**config.mk**
```make
export PLATFORM = asap7
export DESIGN_NAME = tmma_issue_ctrl_flat
export DESIGN_NICKNAME = d
export VERILOG_FILES = /design/src/rtl/tmma_issue_ctrl_pkg.sv /design/src/rtl/tmma_issue_ctrl_if.sv /design/src/rtl/tmma_skew_lane.sv /design/src/rtl/tmma_issue_ctrl.sv /design/src/flat_wrapper.sv
export SDC_FILE = /design/constraint.sdc
export NUM_CORES = 1
export LEC_CHECK = 0
export BUFFER_PORTS_ARGS = -buffer_cell BUFx4_ASAP7_75t_R
export CAP_MARGIN = 5
export CORE_AREA = 2 2 17.3 17.5
export CORNER = BC
export DETAILED_ROUTE_END_ITERATION = 7
export DIE_AREA = 0 0 19.3 19.5
export GPL_TIMING_DRIVEN = 1
export PLACE_DENSITY_LB_ADDON = 0.05
export SLEW_MARGIN = 20
export SYNTH_ARGS = -nofsm -noshare
export SYNTH_HDL_FRONTEND = slang
export SYNTH_SLANG_ARGS = --single-unit
```
**constraint.sdc**
```tcl
# times in ps, capacitances in fF
create_clock -name clk -period 360 [get_ports clk]
set_input_delay 72 -clock clk [delete_from_list [all_inputs] [get_ports clk]]
set_output_delay 72 -clock clk [all_outputs]
set_load 1 [all_outputs]
```
**src/rtl/tmma_issue_ctrl_pkg.sv**
```systemverilog
// Shared widths, encodings and lane beat type for the TMMA issue controller.
// The FSM state encodings are fixed 2-bit values so other blocks can decode them.
package tmma_issue_ctrl_pkg;

  localparam int TMMA_CNT_WIDTH       = 8;
  localparam int TMMA_PRECISION_WIDTH = 2;
  localparam int PE_INPUT_DATA_WIDTH  = 8;
  localparam logic PE_DATA_TYPE_A     = 1'b1;

  localparam logic [1:0] TMMA_ISSUE_ST_IDLE  = 2'd0;
  localparam logic [1:0] TMMA_ISSUE_ST_FEED  = 2'd1;
  localparam logic [1:0] TMMA_ISSUE_ST_DRAIN = 2'd2;
  localparam logic [1:0] TMMA_ISSUE_ST_DONE  = 2'd3;

  typedef enum logic [1:0] {
    ST_IDLE  = TMMA_ISSUE_ST_IDLE,
    ST_FEED  = TMMA_ISSUE_ST_FEED,
    ST_DRAIN = TMMA_ISSUE_ST_DRAIN,
    ST_DONE  = TMMA_ISSUE_ST_DONE
  } issue_state_e;

  // One element travelling along an array edge lane.
  typedef struct packed {
    logic                           valid;
    logic [TMMA_CNT_WIDTH-1:0]      cnt;
    logic [PE_INPUT_DATA_WIDTH-1:0] data;
  } lane_beat_t;

  // Cycles from the last edge element entering the array until its result settles.
  function automatic int drain_cycles(input int rows, input int cols, input int mac_lat);
    return rows + cols - 2 + mac_lat;
  endfunction

endpackage

```
**src/rtl/tmma_issue_ctrl_if.sv**
```systemverilog
// Command, operand-buffer and array-edge bundle of the TMMA issue controller.
// slave = controller side, master = the surrounding command/operand/array logic.
interface tmma_issue_ctrl_if #(
  parameter int ROWS = 4,
  parameter int COLS = 4
);
  import tmma_issue_ctrl_pkg::*;

  logic                                 cmd_valid_i;
  logic                                 cmd_ready_o;
  logic [TMMA_CNT_WIDTH-1:0]            cmd_k_i;
  logic [TMMA_PRECISION_WIDTH-1:0]      cmd_precision_i;
  logic                                 a_valid_i;
  logic                                 a_ready_o;
  logic [ROWS*PE_INPUT_DATA_WIDTH-1:0]  a_data_i;
  logic                                 b_valid_i;
  logic                                 b_ready_o;
  logic [COLS*PE_INPUT_DATA_WIDTH-1:0]  b_data_i;
  logic [ROWS-1:0]                      left_data_valid_o;
  logic [ROWS*TMMA_CNT_WIDTH-1:0]       left_data_cnt_o;
  logic [ROWS-1:0]                      left_data_type_o;
  logic [ROWS*TMMA_PRECISION_WIDTH-1:0] left_precision_o;
  logic [ROWS*PE_INPUT_DATA_WIDTH-1:0]  left_data_o;
  logic [COLS-1:0]                      top_data_valid_o;
  logic [COLS*TMMA_CNT_WIDTH-1:0]       top_data_cnt_o;
  logic [COLS*PE_INPUT_DATA_WIDTH-1:0]  top_data_o;
  logic [COLS-1:0]                      top_storec_valid_o;
  logic                                 busy_o;
  logic                                 done_o;

  modport slave (
    input  cmd_valid_i, cmd_k_i, cmd_precision_i,
    input  a_valid_i, a_data_i, b_valid_i, b_data_i,
    output cmd_ready_o, a_ready_o, b_ready_o,
    output left_data_valid_o, left_data_cnt_o, left_data_type_o, left_precision_o, left_data_o,
    output top_data_valid_o, top_data_cnt_o, top_data_o, top_storec_valid_o,
    output busy_o, done_o
  );

  modport master (
    output cmd_valid_i, cmd_k_i, cmd_precision_i,
    output a_valid_i, a_data_i, b_valid_i, b_data_i,
    input  cmd_ready_o, a_ready_o, b_ready_o,
    input  left_data_valid_o, left_data_cnt_o, left_data_type_o, left_precision_o, left_data_o,
    input  top_data_valid_o, top_data_cnt_o, top_data_o, top_storec_valid_o,
    input  busy_o, done_o
  );

endinterface

```
**src/rtl/tmma_skew_lane.sv**
```systemverilog
// DEPTH-stage delay chain for one array edge lane; shifts every cycle so that
// stalls reach the array as bubbles in exactly the order they occurred.
module tmma_skew_lane
  import tmma_issue_ctrl_pkg::*;
#(
  parameter int DEPTH = 1
) (
  input  logic       clk,
  input  logic       rst_n,
  input  lane_beat_t i_beat,
  output lane_beat_t o_beat
);

  lane_beat_t r_chain [DEPTH];

  // NOTE: every stage is reset, not just valid, so a reset mid-operation can
  // never release stale cnt/data or a partial valid into the array.
  always_ff @(posedge clk or negedge rst_n) begin
    if (!rst_n) begin
      for (int s = 0; s < DEPTH; s++) r_chain[s] <= '0;
    end else begin
      r_chain[0] <= i_beat;
      for (int s = 1; s < DEPTH; s++) r_chain[s] <= r_chain[s-1];
    end
  end

  assign o_beat = r_chain[DEPTH-1];

endmodule

```
**src/rtl/tmma_issue_ctrl.sv**
```systemverilog
// Runs one TMMA operation: pulls K paired A/B vectors, skews them onto the
// array's left/top edges, waits for the array to drain, then pulses done.
module tmma_issue_ctrl
  import tmma_issue_ctrl_pkg::*;
#(
  parameter int ROWS    = 4,
  parameter int COLS    = 4,
  parameter int MAC_LAT = 2
) (
  input  logic               clk,
  input  logic               rst_n,
  tmma_issue_ctrl_if.slave   bus
);

  localparam int CW  = TMMA_CNT_WIDTH;
  localparam int PW  = TMMA_PRECISION_WIDTH;
  localparam int DW  = PE_INPUT_DATA_WIDTH;
  localparam int D   = drain_cycles(ROWS, COLS, MAC_LAT);
  localparam int DCW = $clog2(D + 1);
  localparam logic [DCW-1:0] DRAIN_LAST = DCW'(D - 1);

  issue_state_e   r_state;
  logic           r_cmd_ready;
  logic [CW-1:0]  r_k;
  logic [CW-1:0]  r_k_max;
  logic [PW-1:0]  r_precision;
  logic [DCW-1:0] r_drain_cnt;

  logic w_feed;
  logic w_fire;
  logic w_last_fire;

  assign w_feed      = (r_state == ST_FEED);
  assign w_fire      = w_feed & bus.a_valid_i & bus.b_valid_i;
  assign w_last_fire = w_fire & (r_k == r_k_max - CW'(1));

  // cmd_ready is a register so it stays low while reset is held and rises on
  // the first edge after release (and on the edge after DONE).
  always_ff @(posedge clk or negedge rst_n) begin
    if (!rst_n) begin
      r_state     <= ST_IDLE;
      r_cmd_ready <= 1'b0;
      r_k         <= '0;
      r_k_max     <= '0;
      r_precision <= '0;
      r_drain_cnt <= '0;
    end else begin
      case (r_state)
        ST_IDLE: begin
          r_cmd_ready <= 1'b1;
          if (bus.cmd_valid_i && r_cmd_ready) begin
            r_cmd_ready <= 1'b0;
            r_k_max     <= bus.cmd_k_i;
            r_precision <= bus.cmd_precision_i;
            r_k         <= '0;
            r_state     <= (bus.cmd_k_i != '0) ? ST_FEED : ST_DONE;
          end
        end
        ST_FEED: begin
          if (w_fire) begin
            r_k <= r_k + CW'(1);
            if (w_last_fire) begin
              r_state     <= ST_DRAIN;
              r_drain_cnt <= '0;
            end
          end
        end
        ST_DRAIN: begin
          if (r_drain_cnt == DRAIN_LAST) r_state <= ST_DONE;
          else                           r_drain_cnt <= r_drain_cnt + DCW'(1);
        end
        ST_DONE: begin
          r_state     <= ST_IDLE;
          r_cmd_ready <= 1'b1;
        end
        default: r_state <= ST_IDLE;
      endcase
    end
  end

  assign bus.cmd_ready_o        = r_cmd_ready;
  assign bus.busy_o             = (r_state != ST_IDLE);
  assign bus.done_o             = (r_state == ST_DONE);
  assign bus.a_ready_o          = w_feed & bus.b_valid_i;
  assign bus.b_ready_o          = w_feed & bus.a_valid_i;
  assign bus.top_storec_valid_o = '0;

  lane_beat_t w_row_in  [ROWS];
  lane_beat_t w_row_out [ROWS];
  lane_beat_t w_col_in  [COLS];
  lane_beat_t w_col_out [COLS];

  // NOTE: each lane input is defaulted to a bubble before the fire override so
  // this block stays purely combinational with no inferred latch.
  always_comb begin
    for (int i = 0; i < ROWS; i++) begin
      w_row_in[i] = '0;
      if (w_fire) w_row_in[i] = '{valid: 1'b1, cnt: r_k, data: bus.a_data_i[i*DW +: DW]};
    end
    for (int j = 0; j < COLS; j++) begin
      w_col_in[j] = '0;
      if (w_fire) w_col_in[j] = '{valid: 1'b1, cnt: r_k, data: bus.b_data_i[j*DW +: DW]};
    end
  end

  // Lane n is n+1 stages deep, matching one PE hop per lane index.
  for (genvar gi = 0; gi < ROWS; gi++) begin : g_row
    tmma_skew_lane #(.DEPTH(gi + 1)) u_lane (
      .clk(clk), .rst_n(rst_n), .i_beat(w_row_in[gi]), .o_beat(w_row_out[gi])
    );
  end

  for (genvar gj = 0; gj < COLS; gj++) begin : g_col
    tmma_skew_lane #(.DEPTH(gj + 1)) u_lane (
      .clk(clk), .rst_n(rst_n), .i_beat(w_col_in[gj]), .o_beat(w_col_out[gj])
    );
  end

  logic [ROWS-1:0]    w_left_valid;
  logic [ROWS-1:0]    w_left_type;
  logic [ROWS*CW-1:0] w_left_cnt;
  logic [ROWS*PW-1:0] w_left_prec;
  logic [ROWS*DW-1:0] w_left_data;
  logic [COLS-1:0]    w_top_valid;
  logic [COLS*CW-1:0] w_top_cnt;
  logic [COLS*DW-1:0] w_top_data;

  always_comb begin
    w_left_valid = '0;
    w_left_type  = '0;
    w_left_cnt   = '0;
    w_left_prec  = '0;
    w_left_data  = '0;
    w_top_valid  = '0;
    w_top_cnt    = '0;
    w_top_data   = '0;
    for (int i = 0; i < ROWS; i++) begin
      w_left_valid[i]          = w_row_out[i].valid;
      w_left_type[i]           = w_row_out[i].valid ? PE_DATA_TYPE_A : 1'b0;
      w_left_cnt[i*CW +: CW]   = w_row_out[i].cnt;
      w_left_prec[i*PW +: PW]  = r_precision;
      w_left_data[i*DW +: DW]  = w_row_out[i].data;
    end
    for (int j = 0; j < COLS; j++) begin
      w_top_valid[j]           = w_col_out[j].valid;
      w_top_cnt[j*CW +: CW]    = w_col_out[j].cnt;
      w_top_data[j*DW +: DW]   = w_col_out[j].data;
    end
  end

  assign bus.left_data_valid_o = w_left_valid;
  assign bus.left_data_type_o  = w_left_type;
  assign bus.left_data_cnt_o   = w_left_cnt;
  assign bus.left_precision_o  = w_left_prec;
  assign bus.left_data_o       = w_left_data;
  assign bus.top_data_valid_o  = w_top_valid;
  assign bus.top_data_cnt_o    = w_top_cnt;
  assign bus.top_data_o        = w_top_data;

endmodule

```
**src/flat_wrapper.sv**
```systemverilog
// flat-port wrapper written by rule: the top's interface ports become plain ports
module tmma_issue_ctrl_flat import tmma_issue_ctrl_pkg::*;
#(
  parameter int ROWS    = 4,
  parameter int COLS    = 4,
  parameter int MAC_LAT = 2
)
  (clk, rst_n, bus_cmd_valid_i, bus_cmd_k_i, bus_cmd_precision_i, bus_a_valid_i, bus_a_data_i, bus_b_valid_i, bus_b_data_i, bus_cmd_ready_o, bus_a_ready_o, bus_b_ready_o, bus_left_data_valid_o, bus_left_data_cnt_o, bus_left_data_type_o, bus_left_precision_o, bus_left_data_o, bus_top_data_valid_o, bus_top_data_cnt_o, bus_top_data_o, bus_top_storec_valid_o, bus_busy_o, bus_done_o);
  tmma_issue_ctrl_if #(.ROWS(ROWS), .COLS(COLS)) bus_i ();
  input  logic clk;
  input  logic rst_n;
  input wire logic [$bits(bus_i.cmd_valid_i)-1:0] bus_cmd_valid_i;
  input wire logic [$bits(bus_i.cmd_k_i)-1:0] bus_cmd_k_i;
  input wire logic [$bits(bus_i.cmd_precision_i)-1:0] bus_cmd_precision_i;
  input wire logic [$bits(bus_i.a_valid_i)-1:0] bus_a_valid_i;
  input wire logic [$bits(bus_i.a_data_i)-1:0] bus_a_data_i;
  input wire logic [$bits(bus_i.b_valid_i)-1:0] bus_b_valid_i;
  input wire logic [$bits(bus_i.b_data_i)-1:0] bus_b_data_i;
  output wire logic [$bits(bus_i.cmd_ready_o)-1:0] bus_cmd_ready_o;
  output wire logic [$bits(bus_i.a_ready_o)-1:0] bus_a_ready_o;
  output wire logic [$bits(bus_i.b_ready_o)-1:0] bus_b_ready_o;
  output wire logic [$bits(bus_i.left_data_valid_o)-1:0] bus_left_data_valid_o;
  output wire logic [$bits(bus_i.left_data_cnt_o)-1:0] bus_left_data_cnt_o;
  output wire logic [$bits(bus_i.left_data_type_o)-1:0] bus_left_data_type_o;
  output wire logic [$bits(bus_i.left_precision_o)-1:0] bus_left_precision_o;
  output wire logic [$bits(bus_i.left_data_o)-1:0] bus_left_data_o;
  output wire logic [$bits(bus_i.top_data_valid_o)-1:0] bus_top_data_valid_o;
  output wire logic [$bits(bus_i.top_data_cnt_o)-1:0] bus_top_data_cnt_o;
  output wire logic [$bits(bus_i.top_data_o)-1:0] bus_top_data_o;
  output wire logic [$bits(bus_i.top_storec_valid_o)-1:0] bus_top_storec_valid_o;
  output wire logic [$bits(bus_i.busy_o)-1:0] bus_busy_o;
  output wire logic [$bits(bus_i.done_o)-1:0] bus_done_o;
  assign bus_i.cmd_valid_i = bus_cmd_valid_i;
  assign bus_i.cmd_k_i = bus_cmd_k_i;
  assign bus_i.cmd_precision_i = bus_cmd_precision_i;
  assign bus_i.a_valid_i = bus_a_valid_i;
  assign bus_i.a_data_i = bus_a_data_i;
  assign bus_i.b_valid_i = bus_b_valid_i;
  assign bus_i.b_data_i = bus_b_data_i;
  assign bus_cmd_ready_o = bus_i.cmd_ready_o;
  assign bus_a_ready_o = bus_i.a_ready_o;
  assign bus_b_ready_o = bus_i.b_ready_o;
  assign bus_left_data_valid_o = bus_i.left_data_valid_o;
  assign bus_left_data_cnt_o = bus_i.left_data_cnt_o;
  assign bus_left_data_type_o = bus_i.left_data_type_o;
  assign bus_left_precision_o = bus_i.left_precision_o;
  assign bus_left_data_o = bus_i.left_data_o;
  assign bus_top_data_valid_o = bus_i.top_data_valid_o;
  assign bus_top_data_cnt_o = bus_i.top_data_cnt_o;
  assign bus_top_data_o = bus_i.top_data_o;
  assign bus_top_storec_valid_o = bus_i.top_storec_valid_o;
  assign bus_busy_o = bus_i.busy_o;
  assign bus_done_o = bus_i.done_o;
  tmma_issue_ctrl #(.ROWS(ROWS), .COLS(COLS), .MAC_LAT(MAC_LAT)) u_core (.clk(clk), .rst_n(rst_n), .bus(bus_i));
endmodule
```
Word level (Yosys, flattened, before mapping)
Index checks and enable logic that the tools add are counted.
{ "op_classes": {"n_eq_ne": 10, "n_bitwise": 4, "mux": 27, "n_addsub": 3, "n_reduce_logical": 11} }
{ "op_table": {"columns": ["cell", "count"], "rows": [
  ["2-to-1 mux 17 bit", 8],
  ["2-to-1 mux 8 bit", 2],
  ["one-hot mux 8 bit (2 select lines)", 1],
  ["2-to-1 mux 4 bit", 3],
  ["2-to-1 mux 2 bit", 5],
  ["adder 8 x 1 -> 8 bit, second input constant", 1],
  ["== test 8 bit", 1],
  ["one-hot mux 2 bit (4 select lines)", 1],
  ["one-hot mux 4 bit (2 select lines)", 1],
  ["AND reduction 4 bit", 2],
  ["nonzero test 2 bit", 4],
  ["nonzero test 8 bit", 1],
  ["subtractor 8 x 1 -> 8 bit, second input constant", 1],
  ["inequality test 2 bit, second input constant", 3],
  ["2-to-1 mux 1 bit", 5],
  ["adder 4 x 1 -> 4 bit, second input constant", 1],
  ["bitwise AND 1 bit", 4],
  ["== test 2 bit, second input constant", 2],
  ["== test 4 x 3 -> 1 bit, second input constant", 1],
  ["inequality test 2 x 1 -> 1 bit, second input constant", 2],
  ["AND reduction 3 bit", 1],
  ["== test 2 x 1 -> 1 bit, second input constant", 1],
  ["zero test 2 bit", 1],
  ["one-hot mux 1 bit (2 select lines)", 1],
  ["other kinds (2)", 2]
]} }
{ "word_totals": {"ff_bits": 365, "out_inout_bits": 157, "elab_cells": 121} }

Logic depth before layout (Yosys ltp)
Gate-level depths: netlist (run 1).
{ "depth": {"word_depth": 7, "depth_mapped": 8, "ltp_nobuf": 7} }

Hierarchy
A second synthesis (run 1) with hierarchy kept.
{ "unflattened": {"hier_cells": 1041, "area_unflattened_um2": 191.771} }
{ "modules_own_cells": {"columns": ["mod", "area_per_inst_um2", "n_inst", "seq_area_each_um2", "cells_each"], "rows": [
  ["tmma_skew_lane at u_core.g_col[3].u_lane ...", 32.018, 2, 25.777, 154],
  ["tmma_skew_lane at u_core.g_col[2].u_lane ...", 24.334, 2, 19.333, 120],
  ["tmma_skew_lane at u_core.g_col[1].u_lane ...", 16.650, 2, 12.889, 86],
  ["tmma_issue_ctrl", 30.312, 1, 9.477, 251],
  ["tmma_skew_lane at u_core.g_col[0].u_lane ...", 7.727, 2, 6.444, 35]
]} }

Least setup slack after synthesis (run 1)
OpenSTA, ideal clock, no wires.
{ "synth_path": {"path_kind": "register to register", "from": "register u_core.r_k_max[2]", "to": "register u_core.r_drain_cnt[2]", "setup_slack_ps": 163.9, "n_path_buf": 0, "arrival_time_ps": 190.8, "path_stages_with_launch": 6, "setup_ps": 5.3, "synth_period_minus_slack_ps": 196.1, "path_cell_list": "DFFASRHQNx1 AND5x2 AND3x1 XNOR2x2 OR5x1 AO21x2"} }
{ "synth_via": {"elab_chain_len": 5} }
{ "synth_lines": {"columns": ["item", "line", "source"], "rows": [
  ["from (decl)", "tmma_issue_ctrl.sv:25", "logic [CW-1:0] r_k_max;"],
  ["from (signal assigned)", "tmma_issue_ctrl.sv:53", "r_k_max <= bus.cmd_k_i;"],
  ["subtractor 8 x 1 -> 8 bit", "tmma_issue_ctrl.sv:35", "assign w_last_fire = w_fire & (r_k == r_k_max - CW'(1));"],
  ["== test 8 bit", "tmma_issue_ctrl.sv:35", null],
  ["bitwise AND 1 bit", "tmma_issue_ctrl.sv:35", null],
  ["inequality test 2 bit (no source line)", null, null],
  ["AND reduction 4 bit (no source line)", null, null],
  ["to (signal assigned)", "tmma_issue_ctrl.sv:70", "else r_drain_cnt <= r_drain_cnt + DCW'(1);"],
  ["to (decl)", "tmma_issue_ctrl.sv:27", "logic [DCW-1:0] r_drain_cnt;"]
]} }
No other way between the ends.
A chain may end at the register's enable or synchronous reset.

Worst setup path in the final report (run 1)
{ "layout_path": {"from": "register u_core.r_state[0]", "to": "output bus_b_ready_o"} }
{ "layout_via": {"elab_chain_len": 2} }
{ "layout_lines": {"columns": ["item", "line", "source"], "rows": [
  ["from (decl)", "tmma_issue_ctrl.sv:22", "issue_state_e r_state;"],
  ["from (signal assigned)", "tmma_issue_ctrl.sv:56", "r_state <= (bus.cmd_k_i != '0) ? ST_FEED : ST_DONE;"],
  ["== test 2 x 1 -> 1 bit", "tmma_issue_ctrl.sv:33", "assign w_feed = (r_state == ST_FEED);"],
  ["bitwise AND 1 bit", "tmma_issue_ctrl.sv:85", "assign bus.b_ready_o = w_feed & bus.a_valid_i;"],
  ["to (decl)", "flat_wrapper.sv:21", "output wire logic [$bits(bus_i.b_ready_o)-1:0] bus_b_ready_o;"]
]} }
No other way between the ends.

==> impl_results.md, run 1 <==
* Global-route wire length before repair at 3.227 mm
* Placer's final routability congestion estimate at 0.5643
* LEAKAGE at 69.07 nW
* P&R area growth vs syn at 26.38%
* Overflow left after global routing at 0
* Antenna diode count at 0
* Sum of routed wire segments on M2 at 588 microns
* Standard cell core area at 230.2 sq um
* Pin count of the biggest net entering global routing at 55
* Status: completed
* WL M3 at 1.039 mm
* Maximum fanout encountered on the critical timing path at 9
* HPWL after detailed placement at 1.657 mm
* Number of setup buffers added after CTS at 0
* Most frequent cells in the layout: 234 x BUFx4, 221 x DFFASRHQNx1, 221 x TIEHIx1, 216 x INVx1, 76 x AND2x2
* Max-cap violations at 0
* Critical path data arrival time at 198 ps
* Number of sinks handled by clock tree synthesis at 221
* Startpoint of the lowest-slack register-to-register path: u_core.r_state[0]
* Worst rel slew slack at 67.29%
* TNS Setup at 0 ps
* Relative contribution of combinational cells to total power at 26.9%
* Number of nets in the layout at 1194
* Required time at the endpoint of the critical path at 288 ps
* Shortest clock period the worst path allows after layout at 270.1 ps
* Number of iterations in the first detailed-routing pass at 4
* Count of endpoints failing hold in the final timing report at 0
* Switching power at 0.6484 mW
* Initial core utilization at 53.79%
* Antenna violation net count after detailed routing at 0
* Later-pin clock latency in the skew report at 70 ps
* Post-synthesis instance area at 123.9 sq um
* Die Ht at 19.50 microns
* Wire length after detailed routing at 2.085 mm
* Cell at the root of the clock tree: BUFx4
* Layout filler cell count at 1216
* Number of ports placed on the die boundary at 236
* Type of element launching the critical path: flop
* Setup repair after global routing missed its margin: no
* Number of buffers added by the clock tree synthesis step at 24
* Clock skew after layout at 5.047 ps
* Worst-margin pin slew at 104.7 ps
* WL per Instance at 1.675 microns
* Via total after detailed routing at 6687
* Number of distinct standard cells referenced by the synthesized netlist at 36
* Number of vias per cell after detailed routing at 5.371
* CTS tree: done
* Maximum clock insertion buffer count at 3
* Most common library cell in the layout ignoring fill and taps: BUFx4
* Path category of the worst min-delay check: in2async
* Routed length on M4 at 230 microns
* Cts hold-fix bufs at 0
* Count of cells resized by post-cts repair at 0
* Kind of critical path: reg2out
* Fraction of power spent switching nets at 29.69%
* Worst slack on hold paths at 10.94 ps
* Sequential element share of the synthesized area at 67.64%
* Clock network fraction of total power at 34.9%
* Violation count after the first detailed-routing iteration at 209
* Internal power summed over all cells at 1.535 mW
* Global routing usage summed across all routing layers at 6.647%
* CP endpoint kind: primary output
* PD cells at 13950 nW/um^2
* Final number of max-transition violations at 0
* Sequential fraction of design power at 38.2%
* VDD IR-drop max at 4.897 mV
* Avg Cell Area, Syn at 0.1590 sq um
* Final setup violating endpoints at 0
* Crit path from: u_core.r_state[0]
* DRC violations left at 0
* Top achievable clock speed at 3702 MHz
* Die outline area at 376.4 sq um
* Maximum level of the CTS H-tree at 1
* Tcrit/Tclk final at 75.03%
* Die boundary width at 19.30 microns
* Num rows at 56
* Clock input transition at the sequential cells of the worst setup and hold paths at 12 ps
* Post-synthesis instance total at 779
* Number of buffer cells added on primary ports at 231
* Fraction of the core area covered by cells at the end of the flow at 67.98%
* Flip-flop and latch count after synthesis at 221
* Number of global-route vias before repair at 6207
* Count of synthesis-stage warnings from yosys at 1
* Share of final-layout standard cells stronger than drive strength 1 at 34.69%
cells in the mapped netlist (all sizes together):
library cell  instances  area [sq um]
XOR2                  2        0.3208
AND5                  1        0.2916
AND3                  9        0.9040
OR3                   9        0.7873
AND2                 76         6.648
AOI211                1        0.1750
NOR3                  1        0.1604
AO211                 1        0.2333
OA21                  8        0.8165
AOI21                 4        0.4666
OA211                 4        0.4666
DFFASRHQN           221         83.78
OR5                   4        0.4666
INV                 218         9.608
AO31                  1        0.2333
OR4                   3        0.3062
TIEHI                 1       0.04374
NOR2                 17         1.545
BUF                 150         11.21
OAI21                 5        0.5832
XNOR2                13         2.129
AO21                 18         1.589
OR2                   3        0.2624
NAND2                 6        0.5832
TIELO                 1       0.04374
AND4                  2        0.2041
cell families (layout without fill, tap and decap cells):
group	Yosys count	in the layout	synth area share, %
buf+inv	368	499	16.81
flops	221	221	67.64
simple gates	131	131	9.818
compound gates	42	42	3.685
xor+xnor	15	15	1.978
other cells	2	225	0.07063
final timing paths:
kind | endpoint | slack, ps | depth (start not counted)
hold reg to reg | u_core.g_row[3].u_lane.r_chain[24] | 28 | 1
setup reg to reg | u_core.g_row[0].u_lane.o_beat[6] | 113 | 6
hold / removal | u_core.g_col[0].u_lane.o_beat[0] | 11 | 1
max in group asynchronous | u_core.g_col[3].u_lane.o_beat[1] | 254 | 2
setup / recovery | bus_b_ready_o | 90 | 3
min in group clk | u_core.g_col[0].u_lane.o_beat[3] | 19 | 2
through the flow:
| stage | total power, mW | cells | setup WS (ps) | instance area (sq um) |
|---|---|---|---|---|
| floorplan | 1.300 | 1002 | 163.9 | 133.6 |
| global placement | 1.434 | 1201 | 114.8 | 149.9 |
| detailed placement | 1.440 | 1201 | 114.4 | 149.9 |
| CTS | 2.198 | 1245 | 89.23 | 156.5 |
| global route | 2.263 | 1245 | 83.13 | 156.5 |
| finish | 2.184 | 1245 | 89.90 | 156.5 |
power by group through the flow:
stage	Sequential (mW)	Clock, mW	Combinational, mW
floorplan	0.813	0	0.487
global placement	0.847	0	0.587
detailed placement	0.848	0	0.592
CTS	0.834	0.771	0.593
global route	0.840	0.802	0.620
finish	0.834	0.762	0.588
final cells by class:
type | count | area, sq um | area share, %
flip-flops and latches | 221 | 83.78 | 53.52
well taps | 112 | 3.266 | 2.086
repair buffers | 237 | 24.28 | 15.51
tie cells | 225 | 9.842 | 6.287
multi-input cells | 188 | 19.17 | 12.25
inverters | 218 | 9.608 | 6.138
clock buffers | 44 | 6.590 | 4.210
layer usage:
metal,track usage [%],vias up
M1,-,2519
M2,11.62,3558
M3,13.86,407
M4,3.175,199
M5,4.129,2
M6,0,2
M7,0,-
state kept, by name, indices dropped and copies added (netlist names):
register and count:
u_core.bus.cmd_ready_o 1, u_core.g_col.u_lane.o_beat 50, u_core.g_col.u_lane.r_chain 48, u_core.g_row.u_lane.o_beat 39, u_core.g_row.u_lane.r_chain 59, u_core.r_drain_cnt 4
u_core.r_k 8, u_core.r_k_max 8, u_core.r_precision 2, u_core.r_state 2
critical path, cell delays in order, from the launching register on:
cell	delay, ps
DFFASRHQNx1	68
INVx3	16
AND3x4	24
BUFx4	19
(Power assumes the default switching activity.)
==> run 2, diff against run 1 <==
--- a/config.mk
+++ b/config.mk
@@ -7,10 +7,10 @@
 export LEC_CHECK = 0
 export BUFFER_PORTS_ARGS = -buffer_cell BUFx4_ASAP7_75t_R
 export CAP_MARGIN = 5
-export CORE_AREA = 2 2 17.3 17.5
+export CORE_AREA = 2 2 18 18.2
 export CORNER = BC
 export DETAILED_ROUTE_END_ITERATION = 7
-export DIE_AREA = 0 0 19.3 19.5
+export DIE_AREA = 0 0 20 20.2
 export GPL_TIMING_DRIVEN = 1
 export PLACE_DENSITY_LB_ADDON = 0.05
 export SLEW_MARGIN = 20
==> constraint.sdc (replaced) <==
# times in ps, capacitances in fF
create_clock -name clk -period 217 [get_ports clk]
set_input_delay 43.4 -clock clk [delete_from_list [all_inputs] [get_ports clk]]
set_output_delay 43.4 -clock clk [all_outputs]
set_load 1 [all_outputs]
==> impl_results.md, run 2 (same netlist as run 1, synthesis figures left out) <==
* Placer's final routability congestion estimate at 0.5378 (-4.7%)
* VDD IR-drop max at 10.03 mV (+100%)
* Placement-stage worst setup slack at 11.56 ps (-102.9 ps)
* Number of global-route vias before repair at 6894 (+11%)
* HPWL after detailed placement at 1.700 mm (+2.6%)
* Clock skew after layout at 4.431 ps (-0.6159 ps)
* Inst Count DP at 1222 (+1.7%)
* Number of vias per cell after detailed routing at 5.229 (-2.7%)
* TNS Setup at 0 ps (unchanged)
* Number of buffer cells added on primary ports at 231 (unchanged)
* Final setup violating endpoints at 0 (unchanged)
* Pin count of the biggest net entering global routing at 45 (-18%)
* Standard cell core area at 253.8 sq um (+10%)
* Global routing usage summed across all routing layers at 6.738% (+0.091 points)
* Share of final-layout standard cells stronger than drive strength 1 at 42.93% (+8.2 points)
* Required time at the endpoint of the critical path at 174 ps (-114 ps)
* RR Endpoint: u_core.r_drain_cnt[2]
* Num rows at 59 (+5.4%)
* Register ranked first by flip-flop count: u_core.g_row.u_lane.r_chain
* Final number of max-transition violations at 0 (unchanged)
* Path category of the worst min-delay check: in2async
* Count of endpoints failing hold in the final timing report at 0 (unchanged)
* Overflow left after global routing at 0 (unchanged)
* Status: completed
* Critical path data arrival time at 173 ps (-25 ps)
* Number of sinks handled by clock tree synthesis at 221 (unchanged)
* Cell at the root of the clock tree: BUFx4
* Worst rel slew slack at 59.86% (-7.4 points)
* Area post-placement at 151.7 sq um (+1.1%)
* Global-route wire length before repair at 3.584 mm (+11%)
* Die outline area at 404.0 sq um (+7.3%)
* Startpoint of the lowest-slack register-to-register path: u_core.r_k_max[2]
* Number of ports placed on the die boundary at 236 (unchanged)
* Later-pin clock latency in the skew report at 70 ps (about the same)
* CP endpoint kind: primary output
* DRC violations left at 0 (unchanged)
* Setup repair after global routing missed its margin: yes
* Violation count after the first detailed-routing iteration at 181 (-13%)
* Most frequent cells in the layout: 232 x BUFx4, 221 x DFFASRHQNx1, 221 x TIEHIx1, 216 x INVx1, 150 x BUFx2
* Number of iterations in the first detailed-routing pass at 4 (unchanged)
* LEAKAGE at 77.37 nW (+12%)
* Antenna diode count at 0 (unchanged)
* Wire length after detailed routing at 2.305 mm (+11%)
* Final instance area at 169.0 sq um (+8.0%)
* Type of element launching the critical path: flop
* Most common library cell in the layout ignoring fill and taps: BUFx4
* Kind of critical path: reg2out
* Die boundary width at 20 microns (+3.6%)
* Shortest clock period the worst path allows after layout at 216.1 ps
* Antenna violation net count after detailed routing at 0 (unchanged)
* Number of buffers added by the clock tree synthesis step at 25 (+4.2%)
* Max-cap violations at 0 (unchanged)
* Fin worst setup slack at 0.8931 ps (-89.00 ps)
* Maximum level of the CTS H-tree at 1 (unchanged)
* Number of flip-flops in the largest register at 59 (unchanged)
* Maximum fanout encountered on the critical timing path at 3 (-6)
* Tcrit/Tclk final at 99.59%
* Via total after detailed routing at 7388 (+10%)
* Top achievable clock speed at 4627 MHz
* P&R area growth vs syn at 36.46%
* PD cells at 21910 nW/um^2 (+57%)
* Layout Cells excl Fill at 1413 (+13%)
* Worst slack on hold paths at 5.122 ps (-5.823 ps)
* WL per Instance at 1.631 microns (-2.6%)
* CTS tree: done
* Clock input transition at the sequential cells of the worst setup and hold paths at 12 ps (about the same)
* Number of nets in the layout at 1360 (+14%)
* Die Ht at 20.20 microns (+3.6%)
* Initial core utilization at 48.81% (-5.0 points)
* Maximum clock insertion buffer count at 3 (unchanged)
* Reg2reg setup slack at 8 ps (-104 ps)
* Depth of the most critical reg-to-reg path at 5 (-1)
* Worst-margin pin slew at 128.4 ps (+23.78 ps)
[run 2: cell types whose count changed in the layout (fill, tap and decap cells not counted)]
| cell | delta |
|---|---|
| BUFx12 | -3 |
| BUFx2 | +139 |
| BUFx3 | +17 |
| BUFx4 | -2 |
| BUFx4f | +1 |
| BUFx6f | +5 |
| BUFx8 | +3 |
| INVx3 | +1 |
| INVx4 | +1 |
| NAND2x1 | -1 |
| NAND2x2 | +1 |
[run 2: how the worst max path moves through the flow]
| stage | start | to | slack (ps) |
|---|---|---|---|
| 3_3_place_gp | u_core.r_k_max[2] | u_core.r_drain_cnt[2] | 13 |
| 2_1_floorplan | u_core.r_k_max[2] | u_core.r_drain_cnt[2] | 21 |
| 5_1_grt | u_core.r_state[0] | bus_a_ready_o | -8 |
| 4_1_cts | u_core.r_state[0] | bus_b_ready_o | -1 |
| 3_5_place_dp | u_core.r_k_max[2] | u_core.r_drain_cnt[2] | 12 |
| 6_report | u_core.r_state[0] | bus_a_ready_o | 0.9 |
[run 2: worst max-delay path, stage by stage (launching register included)]
cell         delay [ps]
DFFASRHQNx1          43
BUFx3                18
INVx3                 7
AND3x1               20
BUFx4f               14
[run 2: routing by layer]
metal | global-route usage (%) | wire length, microns | vias to the layer above
M4 | 3.280 | 249 | 177
M1 | - | - | 2847
M5 | 2.743 | 168 | 2
M7 | 0 | 0 | -
M6 | 0 | 0 | 2
M2 | 12.46 | 719 | 3979
M3 | 14.53 | 1167 | 381
[run 2: power breakdown]
group	switching (mW)	total, mW	internal, mW
Combinational	0.503	1.15	0.643
Sequential	0.103	1.34	1.24
Clock	0.510	1.21	0.704
Total	1.12	3.70	2.59
[run 2: cell type report]
| class | instances | area (sq um) |
|---|---|---|
| multi-input combinational | 188 | 19.23 |
| tap | 118 | 3.441 |
| fill | 1339 | 84.75 |
| clock buffer | 39 | 6.051 |
| clock inverter | 2 | 0.1604 |
| inverter | 218 | 9.608 |
| sequential | 221 | 83.78 |
| tie | 225 | 9.842 |
| timing repair buffer | 402 | 36.90 |
[run 2: metrics by stage]
step,utilization (%),total power [mW]
floorplan,-,2.157
global placement,59.76,2.420
detailed placement,59.76,2.427
CTS,65.27,3.709
global route,66.60,3.842
finish,66.60,3.703
[run 2: timing repair]
item,in CTS,in global routing
setup buffers,4,2
hold buffers,100,44
endpoints found under the setup margin,4,4
gates resized for setup,4,0
hold endpoints to repair,103,44
pin swaps,2,0
==> run 3, diff against run 2 <==
--- a/config.mk
+++ b/config.mk
@@ -7,13 +7,15 @@
 export LEC_CHECK = 0
 export BUFFER_PORTS_ARGS = -buffer_cell BUFx4_ASAP7_75t_R
 export CAP_MARGIN = 5
-export CORE_AREA = 2 2 18 18.2
+export CORE_AREA = 2 2 21.4 21.6
 export CORNER = BC
 export DETAILED_ROUTE_END_ITERATION = 7
-export DIE_AREA = 0 0 20 20.2
+export DIE_AREA = 0 0 23.4 23.6
 export GPL_TIMING_DRIVEN = 1
 export PLACE_DENSITY_LB_ADDON = 0.05
 export SLEW_MARGIN = 20
 export SYNTH_ARGS = -nofsm -noshare
 export SYNTH_HDL_FRONTEND = slang
+export SYNTH_HIERARCHICAL = 1
+export SYNTH_MINIMUM_KEEP_SIZE = 0
 export SYNTH_SLANG_ARGS = --single-unit
==> impl_results.md, run 3 <==
* Status: completed
* Number of buffer cells added on primary ports at 231 (unchanged)
* WL per Instance at 1.537 microns (-5.8%)
* Later-pin clock latency in the skew report at 73 ps (+3 ps)
* CP delay by family, top: flip-flops
* Count leader, synth: DFFASRHQNx1
* Tcrit/Tclk final at 98.41% (-1.2 points)
* Final Power at 5.732 mW (+55%)
* Relative contribution of combinational cells to total power at 21.3% (-9.6 points)
* Most frequent cells in the layout: 365 x DFFASRHQNx1, 365 x TIEHIx1, 342 x INVx3, 231 x BUFx4, 162 x BUFx2
* Maximum cell stage delay along the critical path at 43 ps (about the same)
* Maximum clock insertion buffer count at 3 (unchanged)
* Ranking of synthesized cells by area: DFFASRHQNx1 72%, INVx3 13%, BUFx2 4.9%, AND2x2 3.3%, AO21x1 0.87%
* Share of final-layout standard cells stronger than drive strength 1 at 53.02% (+10 points)
* Portion of synthesized cell area occupied by the leading cell type at 72.15% (+4.5 points)
* Inst Count DP at 1668 (+36%)
* Placer's final routability congestion estimate at 0.5453 (+1.4%)
* CP endpoint kind: primary output
* Violation count after the first detailed-routing iteration at 215 (+19%)
* TNS Setup at 0 ps (unchanged)
* Number of nets in the layout at 1802 (+33%)
* Avg Cell Area, Syn at 0.1842 sq um (+16%)
* Global routing usage summed across all routing layers at 6.652% (-0.086 points)
* Clock network fraction of total power at 36.5% (+3.7 points)
* Number of ports placed on the die boundary at 236 (unchanged)
* Kind of critical path: reg2out
* Share of the synthesized netlist area taken by xor and xnor gates at 0.9199% (-1.1 points)
* Die boundary width at 23.40 microns (+17%)
* Flip-flop cell with the highest count after synthesis: DFFASRHQNx1
* Critical path data arrival time at 170 ps (-3 ps)
* Count of synthesis-stage warnings from yosys at 41 (+40)
* Switching power at 1.656 mW (+48%)
* Maximum level of the CTS H-tree at 2 (+1)
* Top cell types by occurrence after synthesis: 365 x DFFASRHQNx1, 341 x INVx3, 130 x BUFx2
* Fraction of power spent switching nets at 28.90% (-1.2 points)
* Initial core utilization at 51.03% (+2.2 points)
* Worst-margin pin slew at 229.1 ps (+100.7 ps)
* Flip-flop and latch count after synthesis at 365 (+65%)
* Number of global-route vias before repair at 9419 (+37%)
* Die Ht at 23.60 microns (+17%)
* Layout Cells excl Fill at 1898 (+34%)
* Max-cap violations at 0 (unchanged)
* Synthesized-area fraction occupied by ao, oa, aoi and oai cells at 2.022% (-1.7 points)
* Post-synthesis instance area at 191.8 sq um (+55%)
* Top achievable clock speed at 4683 MHz (+1.2%)
* Clock skew after layout at 4.471 ps (+0.04031 ps)
* Maximum fanout encountered on the critical timing path at 5 (+2)
* Number of vias per cell after detailed routing at 5.093 (-2.6%)
* P&R area growth vs syn at 31.10%
* Path category of the worst min-delay check: in2async
* Post-synthesis instance total at 1041 (+34%)
* Largest registers: u_core/g_col.u_lane/r_chain x102, u_core/g_row.u_lane/r_chain x102
* Adder and majority cell fraction of the synthesized area at 0% (unchanged)
* CTS tree: done
* Via total after detailed routing at 9666 (+31%)
* Count of endpoints failing hold in the final timing report at 0 (unchanged)
* Critical path buffers and inverters at 2 (-1)
* Proportion of synthesized flip-flops having asynchronous set or reset at 100.0% (unchanged)
* Number of sinks handled by clock tree synthesis at 365 (+65%)
* PD cells at 22800 nW/um^2 (+4.0%)
* Setup repair after global routing missed its margin: yes
* Num rows at 72 (+22%)
* Cell at the root of the clock tree: BUFx4
* Final setup violating endpoints at 0 (unchanged)
* Cell at the slowest stage of the critical path: DFFASRHQNx1
* Overflow left after global routing at 0 (unchanged)
* Standard cell core area at 375.8 sq um (+48%)
* Internal power summed over all cells at 4.075 mW (+58%)
* Number of iterations in the first detailed-routing pass at 3 (-1)
* Worst slack on hold paths at 4.842 ps (-0.2798 ps)
* DRC violations left at 0 (unchanged)
* Antenna diode count at 0 (unchanged)
* Global-route wire length before repair at 4.788 mm (+34%)
* Wire length after detailed routing at 2.917 mm (+27%)
* Biggest area consumer among synthesized cells: DFFASRHQNx1
* Die outline area at 552.2 sq um (+37%)
* LEAKAGE at 109.6 nW (+42%)
* Sequential element share of the synthesized area at 72.15% (+4.5 points)
* Number of distinct standard cells referenced by the synthesized netlist at 30 (-17%)
* Sequential fraction of design power at 42.2% (+5.9 points)
* HPWL after detailed placement at 2.062 mm (+21%)
* Required time at the endpoint of the critical path at 174 ps (about the same)
* Main combinational cell family by area after synthesis: buffers and inverters
* Pin count of the biggest net entering global routing at 93 (+110%)
* Final number of max-transition violations at 0 (unchanged)
* Worst rel slew slack at 28.40% (-31 points)
* VDD IR-drop max at 6.636 mV (-34%)
* Antenna violation net count after detailed routing at 0 (unchanged)
* Number of buffers added by the clock tree synthesis step at 41 (+64%)
* Layout filler cell count at 1879 (+40%)
* Fraction of the core area covered by cells at the end of the flow at 66.90% (+0.29 points)
* Clock input transition at the sequential cells of the worst setup and hold paths at 12 ps (about the same)
* Synthesized-area fraction occupied by and/or/nand/nor cells at 6.333% (-3.5 points)
* Type of element launching the critical path: flop
* Shortest clock period the worst path allows after layout at 213.6 ps (-2.555 ps)
* Critical-path cell list: BUFx3 > AND3x1 > BUFx4f
## run 3: cell count changes after synthesis, sizes merged, moves of 3 or more
| cell | delta |
|---|---|
| OR4 | +3 |
| XNOR2 | -6 |
| AND2 | -4 |
| DFFASRHQN | +144 |
| AND3 | +3 |
| OR3 | -4 |
| OR5 | -4 |
| NAND2 | +3 |
| TIEHI | +8 |
| BUF | -18 |
| INV | +136 |
## run 3: final cells by class
class	count	area (sq um)	share of cell area [%]
flip-flops and latches	365	138.4	55.04
repair buffers	412	37.91	15.08
inverters	354	25.49	10.14
multi-input cells	180	18.08	7.191
tie cells	369	16.14	6.420
clock buffers	71	10.75	4.274
well taps	144	4.199	1.670
clock inverters	3	0.4811	0.1914
## run 3: path summary, 6_finish.rpt
| check | endpoint | cells past startpoint | startpoint | slack, ps |
|---|---|---|---|---|
| worst max register to register | u_core/r_drain_cnt[1] | 6 | u_core/r_k_max[1] | 7 |
| worst min-delay path | u_core/g_row[3].u_lane/r_chain[66] | 2 | rst_n | 5 |
| worst min register to register | u_core/g_col[1].u_lane/o_beat[10] | 1 | u_core/g_col[1].u_lane/r_chain[27] | 29 |
| min in group clk | u_core/g_col[1].u_lane/r_chain[17] | 4 | bus_b_data_i[8] | 10 |
| worst max-delay path | bus_b_ready_o | 3 | u_core/r_state[1] | 3 |
| max in group asynchronous | u_core/g_col[0].u_lane/o_beat[1] | 3 | rst_n | 137 |
## run 3: metal layers
metal	GRT usage, %	up-vias	wire, microns
M7	0	-	0
M6	0	0	0
M5	2.799	2	189
M4	3.301	191	298
M3	14.11	454	1513
M2	12.51	5286	914
M1	-	3733	-
## run 3: cells by family after synthesis
| group | Yosys count |
|---|---|
| buffers and inverters | 486 |
| flip-flops | 365 |
| AND/OR/NAND/NOR | 130 |
| AO/OA/AOI/OAI | 39 |
| XOR/XNOR | 11 |
| other | 10 |
## run 3: through the flow
| stage | worst slack [ps] | instance area, sq um |
|---|---|---|
| final | 3.448 | 251.4 |
| after global routing | -8.927 | 251.4 |
| after CTS | -2.232 | 250.9 |
| after detailed placement | 10.79 | 228.2 |
| after global placement | 13.07 | 228.2 |
| after floorplan | 18.55 | 207.5 |
## run 3: power groups by stage
stage                     Clock (mW)  Combinational (mW)  Sequential (mW)
after detailed placement           0                1.16             2.46
after floorplan                    0               0.834             2.43
after global placement             0                1.15             2.45
after CTS                       2.13                1.23             2.42
after global routing            2.21                1.29             2.43
final                           2.09                1.22             2.42
## run 3: worst register-to-register path: cells and delay by family (launching register included)
kind / cells / stage delay (ps)
AND/OR/NAND/NOR: 3 / 66
AO/OA/AOI/OAI: 2 / 41
flip-flops: 1 / 60
XOR/XNOR: 1 / 29
## run 3: timing repair
action,in CTS,in global routing
setup endpoints to repair,4,64
hold buffers,148,0
endpoints found under the hold margin,99,0
gates resized for setup,6,8
pin swaps,3,2
setup buffers,6,2
